--- config.mk ---
export PLATFORM = asap7
export DESIGN_NAME = addsub_seq
export DESIGN_NICKNAME = d
export VERILOG_FILES = /design/src/rtl/addsub_pkg.sv /design/src/rtl/addsub_chunk.sv /design/src/rtl/addsub_seq.sv
export SDC_FILE = /design/constraint.sdc
export NUM_CORES = 1
export LEC_CHECK = 0
export BUFFER_PORTS_ARGS = -buffer_cell BUFx4_ASAP7_75t_R
export CAP_MARGIN = 40
export CORE_AREA = 0.5 0.5 17.3 17.5
export CORNER = TC
export CTS_CLUSTER_DIAMETER = 8
export DETAILED_ROUTE_END_ITERATION = 8
export DIE_AREA = 0 0 17.8 18
export MAX_ROUTING_LAYER = M5
export PLACE_DENSITY_LB_ADDON = 0.1
export SYNTH_ARGS = -nofsm -noshare
export SYNTH_HDL_FRONTEND = slang
export SYNTH_HIERARCHICAL = 1
export SYNTH_MINIMUM_KEEP_SIZE = 0
export SYNTH_SLANG_ARGS = --single-unit
--- constraint.sdc ---
# times in ps, capacitances in fF
create_clock -name clk -period 960 [get_ports clk]
set_clock_uncertainty 15 [all_clocks]
set_input_delay 96 -clock clk [delete_from_list [all_inputs] [get_ports clk]]
set_output_delay 96 -clock clk [all_outputs]
set_load 0.5 [all_outputs]
--- src/rtl/addsub_pkg.sv ---
// addsub_pkg: shared constants for the multi-cycle add/subtract unit.
// Op codes, FSM state encoding and the chunk-count helper.
package addsub_pkg;

    localparam logic OP_ADD = 1'b0;
    localparam logic OP_SUB = 1'b1;

    localparam logic [1:0] S_IDLE = 2'd0;
    localparam logic [1:0] S_RUN  = 2'd1;
    localparam logic [1:0] S_DONE = 2'd2;

    localparam int DEF_WIDTH = 32;
    localparam int DEF_CHUNK = 8;

    function automatic int chunk_count(input int w, input int c);
        return w / c;
    endfunction

    localparam int DEF_STEPS = chunk_count(DEF_WIDTH, DEF_CHUNK);

endpackage

--- src/rtl/addsub_chunk.sv ---
// addsub_chunk: combinational CHUNK-bit adder slice.
// Also exposes the carry into the slice MSB for signed overflow.
module addsub_chunk #(
    parameter int CHUNK = 8
) (
    input  logic [CHUNK-1:0] a,
    input  logic [CHUNK-1:0] b,
    input  logic             cin,
    output logic [CHUNK-1:0] sum,
    output logic             cout,
    output logic             c_msb
);

    logic [CHUNK:0] w_full;

    assign w_full = {1'b0, a} + {1'b0, b} + {{CHUNK{1'b0}}, cin};
    assign sum    = w_full[CHUNK-1:0];
    assign cout   = w_full[CHUNK];

    if (CHUNK == 1) begin : g_one
        assign c_msb = cin;
    end else begin : g_multi
        logic [CHUNK-1:0] w_low;
        assign w_low = {1'b0, a[CHUNK-2:0]}
                     + {1'b0, b[CHUNK-2:0]}
                     + {{(CHUNK-1){1'b0}}, cin};
        assign c_msb = w_low[CHUNK-1];
    end

endmodule

--- src/rtl/addsub_seq.sv ---
// addsub_seq: LSB-first chunked add/subtract with start/done handshake.
// Status flags are built only when ADDSUB_FLAGS_EN is defined.
module addsub_seq
    import addsub_pkg::*;
#(
    parameter int WIDTH = 32,
    parameter int CHUNK = 8
) (
    input  logic             clk,
    input  logic             rst_n,
    input  logic             start,
    input  logic             op,
    input  logic [WIDTH-1:0] a,
    input  logic [WIDTH-1:0] b,
    output logic             busy,
    output logic             done,
    output logic [WIDTH-1:0] result,
    output logic             carry,
    output logic             overflow,
    output logic             zero,
    output logic             negative
);

    localparam int N  = chunk_count(WIDTH, CHUNK);
    localparam int IW = (N > 1) ? $clog2(N) : 1;
    localparam logic [IW-1:0] LAST = IW'(N - 1);

    logic [1:0]       r_state;
    logic [WIDTH-1:0] r_a;
    logic [WIDTH-1:0] r_b;
    logic             r_cy;
    logic [IW-1:0]    r_idx;
    logic [WIDTH-1:0] r_result;

    logic [CHUNK-1:0] w_a_chunk;
    logic [CHUNK-1:0] w_b_chunk;
    logic [CHUNK-1:0] w_sum;
    logic             w_cout;
    logic             w_last;

`ifdef ADDSUB_FLAGS_EN
    logic             w_cmsb;
`endif

    assign w_a_chunk = r_a[r_idx*CHUNK +: CHUNK];
    assign w_b_chunk = r_b[r_idx*CHUNK +: CHUNK];
    assign w_last    = (r_state == S_RUN) && (r_idx == LAST);

    addsub_chunk #(
        .CHUNK (CHUNK)
    ) u_chunk (
        .a     (w_a_chunk),
        .b     (w_b_chunk),
        .cin   (r_cy),
        .sum   (w_sum),
        .cout  (w_cout),
`ifdef ADDSUB_FLAGS_EN
        .c_msb (w_cmsb)
`else
        .c_msb ()
`endif
    );

    // FSM, operand capture and chunk-by-chunk result assembly
    always_ff @(posedge clk or negedge rst_n) begin
        if (!rst_n) begin
            r_state  <= S_IDLE;
            r_a      <= '0;
            r_b      <= '0;
            r_cy     <= 1'b0;
            r_idx    <= '0;
            r_result <= '0;
        end else begin
            case (r_state)
                S_IDLE, S_DONE: begin
                    if (start) begin
                        r_a     <= a;
                        r_b     <= (op == OP_SUB) ? ~b : b;
                        r_cy    <= op;
                        r_idx   <= '0;
                        r_state <= S_RUN;
                    end else begin
                        r_state <= S_IDLE;
                    end
                end
                S_RUN: begin
                    r_result[r_idx*CHUNK +: CHUNK] <= w_sum;
                    r_cy  <= w_cout;
                    r_idx <= r_idx + 1'b1;
                    if (w_last) begin
                        r_state <= S_DONE;
                    end
                end
                default: r_state <= S_IDLE;
            endcase
        end
    end

    assign busy   = (r_state == S_RUN);
    assign done   = (r_state == S_DONE);
    assign result = r_result;

`ifdef ADDSUB_FLAGS_EN
    logic [WIDTH-1:0] w_final;
    logic             r_carry;
    logic             r_ovf;
    logic             r_zero;
    logic             r_neg;

    // Full result as it will stand after the final chunk is written
    always_comb begin
        w_final = r_result;
        w_final[r_idx*CHUNK +: CHUNK] = w_sum;
    end

    // Flags captured on the final chunk, held until the next one
    always_ff @(posedge clk or negedge rst_n) begin
        if (!rst_n) begin
            r_carry <= 1'b0;
            r_ovf   <= 1'b0;
            r_zero  <= 1'b0;
            r_neg   <= 1'b0;
        end else if (w_last) begin
            r_carry <= w_cout;
            r_ovf   <= w_cmsb ^ w_cout;
            r_zero  <= (w_final == '0);
            r_neg   <= w_final[WIDTH-1];
        end
    end

    assign carry    = r_carry;
    assign overflow = r_ovf;
    assign zero     = r_zero;
    assign negative = r_neg;
`else
    assign carry    = 1'b0;
    assign overflow = 1'b0;
    assign zero     = 1'b0;
    assign negative = 1'b0;
`endif

endmodule

==> results of run 1 <==
area by class of cell:
class / instances / area, sq um / area share
sequential: 101 / 38.3 / 0.378
multi-input combinational: 357 / 37.7 / 0.372
timing repair buffer: 109 / 12.0 / 0.118
tie: 105 / 4.59 / 0.0453
tap: 124 / 3.62 / 0.0357
inverter: 76 / 3.43 / 0.0338
clock buffer: 12 / 1.40 / 0.0138
clock inverter: 4 / 0.350 / 0.00345
worst max-delay path: cells and delay by family (launching register included):
kind	cells	cell delay [ps]
fa+ha+maj	4	124
compound gates	4	96
simple gates	2	73
xor+xnor	1	40
buf+inv	3	88
flops	1	124
how the worst max path moves through the flow:
stage | startpoint | endpoint | cells past startpoint
3_5_place_dp | r_idx[1]$_DFFE_PN0P_ | result[14]$_DFFE_PN0P_ | 14
5_1_grt | r_idx[1]$_DFFE_PN0P_ | result[22]$_DFFE_PN0P_ | 14
3_3_place_gp | r_idx[1]$_DFFE_PN0P_ | result[14]$_DFFE_PN0P_ | 14
6_report | r_idx[1]$_DFFE_PN0P_ | result[22]$_DFFE_PN0P_ | 14
4_1_cts | r_idx[1]$_DFFE_PN0P_ | result[22]$_DFFE_PN0P_ | 14
2_1_floorplan | r_idx[1]$_DFFE_PN0P_ | result[22]$_DFFE_PN0P_ | 14
state kept, by name (all words and copies together) (netlist names):
register / cells
r_b: 32
r_idx: 2
r_cy: 1
r_state: 2
r_a: 32
result: 32
cell usage in the layout (no fill, tap or decap), types with 6 or more instances in the layout:
cell type / n
AND4x1: 8
AND3x1: 19
XNOR2x2: 20
NOR2x1: 18
AND2x2: 7
OA211x2: 16
OA21x2: 50
AO21x2: 8
BUFx4: 110
INVx1: 71
AO21x1: 78
NAND2x1: 64
TIEHIx1: 101
XOR2x2: 20
MAJx2: 6
AND5x1: 24
DFFASRHQNx1: 101
where the power goes:
group	switching (mW)	internal, mW	total, mW
logic	0.272	0.282	0.554
registers	0.0333	0.214	0.247
clock network	0.0430	0.0289	0.0719
total	0.349	0.524	0.873
layer usage:
metal | GRT usage | vias to the layer above
M5 | 0.0173 | 0
M6 | - | 0
M1 | - | 2162
M3 | 0.131 | 263
M7 | - | -
M2 | 0.178 | 3211
M4 | 0.0172 | 68
==> metrics.csv, run 1 <==
metric,value,unit
critical-path cell with the highest stage delay,DFFASRHQNx1,
syn_area_per_cell,0.143,sq um
RSZ-0062 raised after global routing,false,
pre-CTS WS,367,ps
outcome,completed,
io pins,106,
die width,17.8,microns
crit path cell chain,BUFx6f > NOR2x1 > AO21x1 > AO21x1 > FAx1 > INVx2 > FAx1 > INVx2 > MAJx2 > MAJx2 > AO21x1 > XOR2x2 > AND5x1 > AO21x1,
H-tree levels,3,
port buffer count,101,
worst-path maximum fanout,64,
Post-Place Cells,870,
Layout area overhead,21.2,%
WL M4,92,microns
"Design Area, Final",101,sq um
CTS sink cnt,101,
critical path launch point type,flip-flop,
min Tclk post-route,606,ps
All-Layer GR Usage,0.0912,
setup TNS,0,ps
"Clk Latency, worst-skew pair",69,ps
WL M2,813,microns
Rows,62,
number of global-route vias before repair,5407,
worst reg-to-reg path cell count,14,
Top Metal Used,M5,
vias post-DR,5704,
CP peak stage delay,124,ps
Die ar.,320,sq um
final period utilization,0.631,
hold buffers post-CTS,0,
number of max-slew violations in the final report,0,
largest net degree at the start of global routing,102,
filler instances,1380,
post-DR wirelength/cell,2.02,microns
Layout Nets,829,
clk buf depth,2,
register-to-register setup slack,354,ps
final non-filler cell total,888,
"Clk pin slew, worst setup/hold paths",30,ps
Core Area,280,sq um
HPWL after DPL,1290,microns
worst hold slack,9.33,ps
final hold viol count,0,
proportion of layout cells with a drive suffix above 1,0.344,
global-route wire length before repair,2800,microns
CP endpoint kind,flip-flop,
f_max,1.65,GHz
placed cell area,98.7,sq um
crit path kind,reg2reg,
worst hold path class,in2async,
CP required,1000,ps
Residual DRC,0,
Final Power,0.873,mW
Vias/cell,6.42,
pwr dens,8620,nW/um^2
postcts setup bufs,0,
Pre-antenna DRT Iters,4,
post-route ant nets,0,
max-cap violations,0,
"Top cell by count, worst path",AO21x1,
Slew HR,0.527,
Static Leak,67.7,nW
Initial Util,0.298,
FF-to-FF End,result[22]$_DFFE_PN0P_,
chip height,18,microns
endpoints failing setup,0,
TritonCTS clock tree,built,
fin worst setup slack,354,ps
Initial DRC Count,144,
Antenna Cells,0,
final core occ,0.362,
Mapped Area,83.6,sq um
actual slew at the worst max-slew pin,151,ps
GP Congestion,0.585,
grt ovf,0,
critical register-to-register path startpoint,r_idx[1]$_DFFE_PN0P_,
VDD IR max,0.00301,V
M3 wire len,839,microns
# resized after CTS,0,
routed wire length,1800,microns
synth warn,33,
"Arr. time, crit path",646,ps
clock root cell,BUFx4,
Num CTS Buffers,9,
Cells after Synth,584,
(Power assumes the default switching activity.)
==> run 2, diff against run 1 <==
--- a/config.mk
+++ b/config.mk
@@ -5,13 +5,14 @@
 export SDC_FILE = /design/constraint.sdc
 export NUM_CORES = 1
 export LEC_CHECK = 0
+export ABC_AREA = 1
 export BUFFER_PORTS_ARGS = -buffer_cell BUFx4_ASAP7_75t_R
 export CAP_MARGIN = 40
-export CORE_AREA = 0.5 0.5 17.3 17.5
+export CORE_AREA = 0.5 0.5 18 18.2
 export CORNER = TC
 export CTS_CLUSTER_DIAMETER = 8
 export DETAILED_ROUTE_END_ITERATION = 8
-export DIE_AREA = 0 0 17.8 18
+export DIE_AREA = 0 0 18.5 18.7
 export MAX_ROUTING_LAYER = M5
 export PLACE_DENSITY_LB_ADDON = 0.1
 export SYNTH_ARGS = -nofsm -noshare
==> constraint.sdc (replaced) <==
# times in ps, capacitances in fF
create_clock -name clk -period 550 [get_ports clk]
set_clock_uncertainty 15 [all_clocks]
set_input_delay 55 -clock clk [delete_from_list [all_inputs] [get_ports clk]]
set_output_delay 55 -clock clk [all_outputs]
set_load 0.5 [all_outputs]
==> metrics.csv, run 2 <==
metric,value,unit
outcome,"finished, violations left",
failing checks,hold timing,
Initial Util,0.293,
TritonCTS clock tree,built,
CP peak stage delay,103,ps
worst hold slack,-2.03,ps
f_max,1.97,GHz
FF-to-FF End,result[4]$_DFFE_PN0P_,
setup TNS,0,ps
actual slew at the worst max-slew pin,192,ps
CP endpoint kind,flip-flop,
filler instances,1533,
chip height,18.7,microns
"Design Area, Final",107,sq um
CP required,586,ps
Crit path depth,14,
# resized after CTS,0,
port buffer count,101,
Initial DRC Count,74,
GR peak layer,M2,
Layout area overhead,19.2,%
worst hold path class,in2async,
pre-CTS WS,41.7,ps
grt M4 use,0.0132,
Cells after Synth,650,
post-route ant nets,0,
routed wire length,1900,microns
"Clk pin slew, worst setup/hold paths",30,ps
Antenna Cells,0,
final period utilization,0.925,
RSZ-0062 raised after global routing,false,
crit path kind,reg2reg,
HPWL after DPL,1450,microns
max-cap violations,0,
Num CTS Buffers,9,
crit path from,r_idx[1]$_DFFE_PN0P_,
GP Congestion,0.573,
Rows,65,
WL M4,72,microns
Slew HR,0.399,
clk buf depth,2,
min Tclk post-route,509,ps
io pins,106,
H-tree levels,3,
"Arr. time, crit path",545,ps
Residual DRC,0,
synth warn,33,
placed cell area,105,sq um
Mapped Area,89.7,sq um
register-to-register setup slack,41,ps
syn_area_per_cell,0.138,sq um
worst-path maximum fanout,18,
hold buffers post-CTS,0,
critical-path cell with the highest stage delay,DFFASRHQNx1,
postcts setup bufs,0,
global-route wire length before repair,2960,microns
Pre-antenna DRT Iters,4,
"most common cell after layout, fill and taps aside",INVx1,
number of max-slew violations in the final report,0,
Die ar.,346,sq um
worst reg-to-reg path cell count,14,
GR Util M2,0.165,
register cell area after layout,38.3,sq um
WP buf/inv,4,
grt ovf,0,
proportion of layout cells with a drive suffix above 1,0.294,
number of global-route vias before repair,5693,
critical register-to-register path startpoint,r_idx[1]$_DFFE_PN0P_,
final hold viol count,3,
critical path launch point type,flip-flop,
All-Layer GR Usage,0.0897,
WL M2,835,microns
Core Area,306,sq um
most frequent cells in the layout,"INVx1, BUFx4, DFFASRHQNx1, TIEHIx1, AO21x1",
largest net degree at the start of global routing,68,
CTS sink cnt,101,
CP top delay family,simple AND/OR/NAND/NOR gates,
combined area of the multi-input logic cells,41.3,sq um
vias post-DR,5848,
"Clk Latency, worst-skew pair",70,ps
crit path cell chain,NAND2x2 > INVx4 > AOI22x1 > NAND2x1 > FAx1 > INVx2 > FAx1 > INVx1 > AND2x2 > AO21x1 > XOR2x2 > INVx1 > OR3x1 > NAND2x2,
die width,18.5,microns
Vias/cell,6.02,
Worst Setup EP,result[4]$_DFFE_PN0P_,
Layout Nets,906,
clock root cell,BUFx4,
post-DR wirelength/cell,1.95,microns
endpoints failing setup,0,
M3 usage,0.139,
fin worst setup slack,41.4,ps
M3 wire len,940,microns
run 2: layout make-up:
class,count,area share
Inverter,125,0.0536
Timing Repair Buffer,111,0.105
Tap cell,130,0.0354
Sequential cell,101,0.358
Tie cell,105,0.0429
Clock buffer,13,0.0147
Multi-Input combinational cell,383,0.386
Clock inverter,3,0.00463
run 2: worst min-delay path by stage:
| stage | startpoint | endpoint | slack, ps | depth (start not counted) |
|---|---|---|---|---|
| final | rst_n | result[24]$_DFFE_PN0P_ | -2 | 1 |
| after global routing | rst_n | result[24]$_DFFE_PN0P_ | 1 | 1 |
| after CTS | rst_n | result[24]$_DFFE_PN0P_ | 3 | 1 |
| after detailed placement | result[19]$_DFFE_PN0P_ | result[19]$_DFFE_PN0P_ | 55 | 2 |
| after global placement | result[27]$_DFFE_PN0P_ | result[27]$_DFFE_PN0P_ | 55 | 2 |
| after floorplan | rst_n | r_a[0]$_DFFE_PN0P_ | 19 | 0 |
run 2: metrics by stage:
stage / utilization / std cells
6_report: 0.349 / 971
5_1_grt: 0.349 / 971
4_1_cts: 0.349 / 971
3_5_place_dp: 0.343 / 955
3_3_place_gp: 0.343 / 955
2_1_floorplan: - / 753
run 2: routing by layer:
| metal | share of wire | vias up |
|---|---|---|
| M4 | 0.038 | 61 |
| M5 | 0.026 | 0 |
| M3 | 0.50 | 206 |
| M1 | - | 2294 |
| M2 | 0.44 | 3287 |
| M7 | 0 | - |
| M6 | 0 | 0 |
Power of run 2 is left out: the tool's default activity adds up to more than one toggle a clock period on the data nets, which glitch-free logic cannot reach.
==> run 3, diff against run 2 <==
--- a/config.mk
+++ b/config.mk
@@ -8,15 +8,13 @@
 export ABC_AREA = 1
 export BUFFER_PORTS_ARGS = -buffer_cell BUFx4_ASAP7_75t_R
 export CAP_MARGIN = 40
-export CORE_AREA = 0.5 0.5 18 18.2
+export CORE_AREA = 0.5 0.5 17.9 18.1
 export CORNER = TC
 export CTS_CLUSTER_DIAMETER = 8
 export DETAILED_ROUTE_END_ITERATION = 8
-export DIE_AREA = 0 0 18.5 18.7
+export DIE_AREA = 0 0 18.4 18.6
 export MAX_ROUTING_LAYER = M5
 export PLACE_DENSITY_LB_ADDON = 0.1
 export SYNTH_ARGS = -nofsm -noshare
 export SYNTH_HDL_FRONTEND = slang
-export SYNTH_HIERARCHICAL = 1
-export SYNTH_MINIMUM_KEEP_SIZE = 0
 export SYNTH_SLANG_ARGS = --single-unit
==> metrics.csv, run 3 <==
metric,value,unit
outcome,"finished, violations left",
failing checks,slew limit,
actual slew at the worst max-slew pin,350,ps
Core Area,304,sq um
"Clk pin slew, worst setup/hold paths",30,ps
filler instances,1554,
worst reg-to-reg path cell count,12,
final hold viol count,0,
grt ovf,0,
synth warn,1,
GP Congestion,0.629,
min Tclk post-route,481,ps
grt M4 use,0.0146,
hold buffers post-CTS,22,
max-cap violations,0,
Static Leak,69.2,nW
global-route wire length before repair,2990,microns
Residual DRC,0,
port buffer count,101,
worst hold stages,3,
crit path kind,reg2reg,
Synth Flop Type,DFFASRHQNx1,
"most common cell after layout, fill and taps aside",NOR2x1,
combined area of the multi-input logic cells,44.0,sq um
worst-path maximum fanout,15,
Die ar.,342,sq um
# resized after CTS,0,
Layout Nets,936,
Netlist cell types,32,
HPWL after DPL,1440,microns
Antenna Cells,0,
clk buf depth,2,
VDD IR max,0.00340,V
Pre-antenna DRT Iters,4,
Final Power,1.56,mW
register cell area after layout,38.3,sq um
top post-synthesis cells by area,"DFFASRHQNx1, NOR2x1, AO21x1",
final core occ,0.358,
worst hold path class,in2reg,
register area share after synthesis,0.426,
RSZ-0062 raised after global routing,false,
proportion of layout cells with a drive suffix above 1,0.251,
H-tree levels,3,
endpoints failing setup,0,
Yosys reg bits,101,
vias post-DR,5908,
Rows,65,
Layout area overhead,21.3,%
CP endpoint kind,flip-flop,
"Clk Latency, worst-skew pair",69,ps
pre-CTS WS,70.8,ps
post-synthesis async set-or-reset flop share,1.00,
number of global-route vias before repair,5817,
post-route ant nets,0,
All-Layer GR Usage,0.0907,
final period utilization,0.875,
M3 usage,0.142,
f_max,2.08,GHz
Num CTS Buffers,9,
io pins,106,
Cells after Synth,659,
routed wire length,1880,microns
Slew HR,-0.0927,
pwr dens,14300,nW/um^2
largest net degree at the start of global routing,114,
CP required,582,ps
"Arr. time, crit path",513,ps
post-DR wirelength/cell,1.88,microns
CTS sink cnt,101,
setup TNS,0,ps
Mapped Area,89.8,sq um
GR peak layer,M2,
die width,18.4,microns
top-count cell post-synth,NOR2x1,
GR Util M2,0.163,
most frequent cells in the layout,"NOR2x1, BUFx4, DFFASRHQNx1, TIEHIx1, AO21x1",
chip height,18.6,microns
worst hold slack,9.40,ps
Initial DRC Count,124,
number of max-slew violations in the final report,35,
fin worst setup slack,68.6,ps
postcts setup bufs,0,
"area leader, netlist",DFFASRHQNx1,
syn_area_per_cell,0.136,sq um
Vias/cell,5.90,
critical path launch point type,flip-flop,
top post-synthesis cells by count,"NOR2x1, DFFASRHQNx1, AO21x1",
TritonCTS clock tree,built,
Yosys top cell area share,0.426,
clock root cell,BUFx4,
Initial Util,0.295,
==> run 3: layout make-up <==
type,instances,share of cell area
clock buffer,12,0.0126
clock inverter,4,0.00335
inverter,83,0.0343
multi-input combinational,435,0.404
sequential,101,0.352
tap,130,0.0348
tie,105,0.0422
timing repair buffer,131,0.117
==> run 3: kinds of logic (layout without fill, tap and decap cells) <==
logic type,Yosys count,count (layout),synth area share
compound gates,162,162,0.185
other cells,2,105,0.000974
buf+inv,121,230,0.0820
fa+ha+maj,2,2,0.00455
xor+xnor,39,39,0.0697
simple gates,232,232,0.232
flops,101,101,0.426
==> run 3: path summary, 6_finish.rpt <==
path	startpoint	end	slack, ps
min in group asynchronous	rst_n	result[22]$_DFFE_PN0P_	11
max	r_idx[0]$_DFFE_PN0P_	result[13]$_DFFE_PN0P_	69
min reg2reg	result[4]$_DFFE_PN0P_	result[4]$_DFFE_PN0P_	54
max in group asynchronous	rst_n	r_b[18]$_DFFE_PN0P_	377
min	a[9]	r_a[9]$_DFFE_PN0P_	9
max reg2reg	r_idx[0]$_DFFE_PN0P_	result[13]$_DFFE_PN0P_	69
==> run 3: per-layer routing <==
layer,vias up,wire (microns)
M1,2351,-
M2,3265,814
M3,227,935
M4,65,78
M5,0,52
M6,0,0
M7,-,0
==> run 3: worst max-delay path, stage by stage (launching register included) <==
cell and delay [ps]:
DFFASRHQNx1 84, INVx3 42, NAND2x1 34, OA22x2 32, OA211x2 39, FAx1 52, INVx1 37, NAND2x1 24
NAND2x1 13, OAI21x1 18, AO21x1 21, XOR2x2 34, AOI21x1 14
==> run 3: where the power goes <==
group          total, mW  internal [mW]  switching [mW]
sequential         0.455          0.372          0.0834
clock              0.126         0.0491          0.0764
combinational      0.975          0.409           0.566
==> run 3: through the flow <==
stage                     instance area, sq um  std cells
after detailed placement                   105        962
after global routing                       109       1001
after CTS                                  109       1000
final                                      109       1001
after floorplan                           94.3        762
after global placement                     105        962
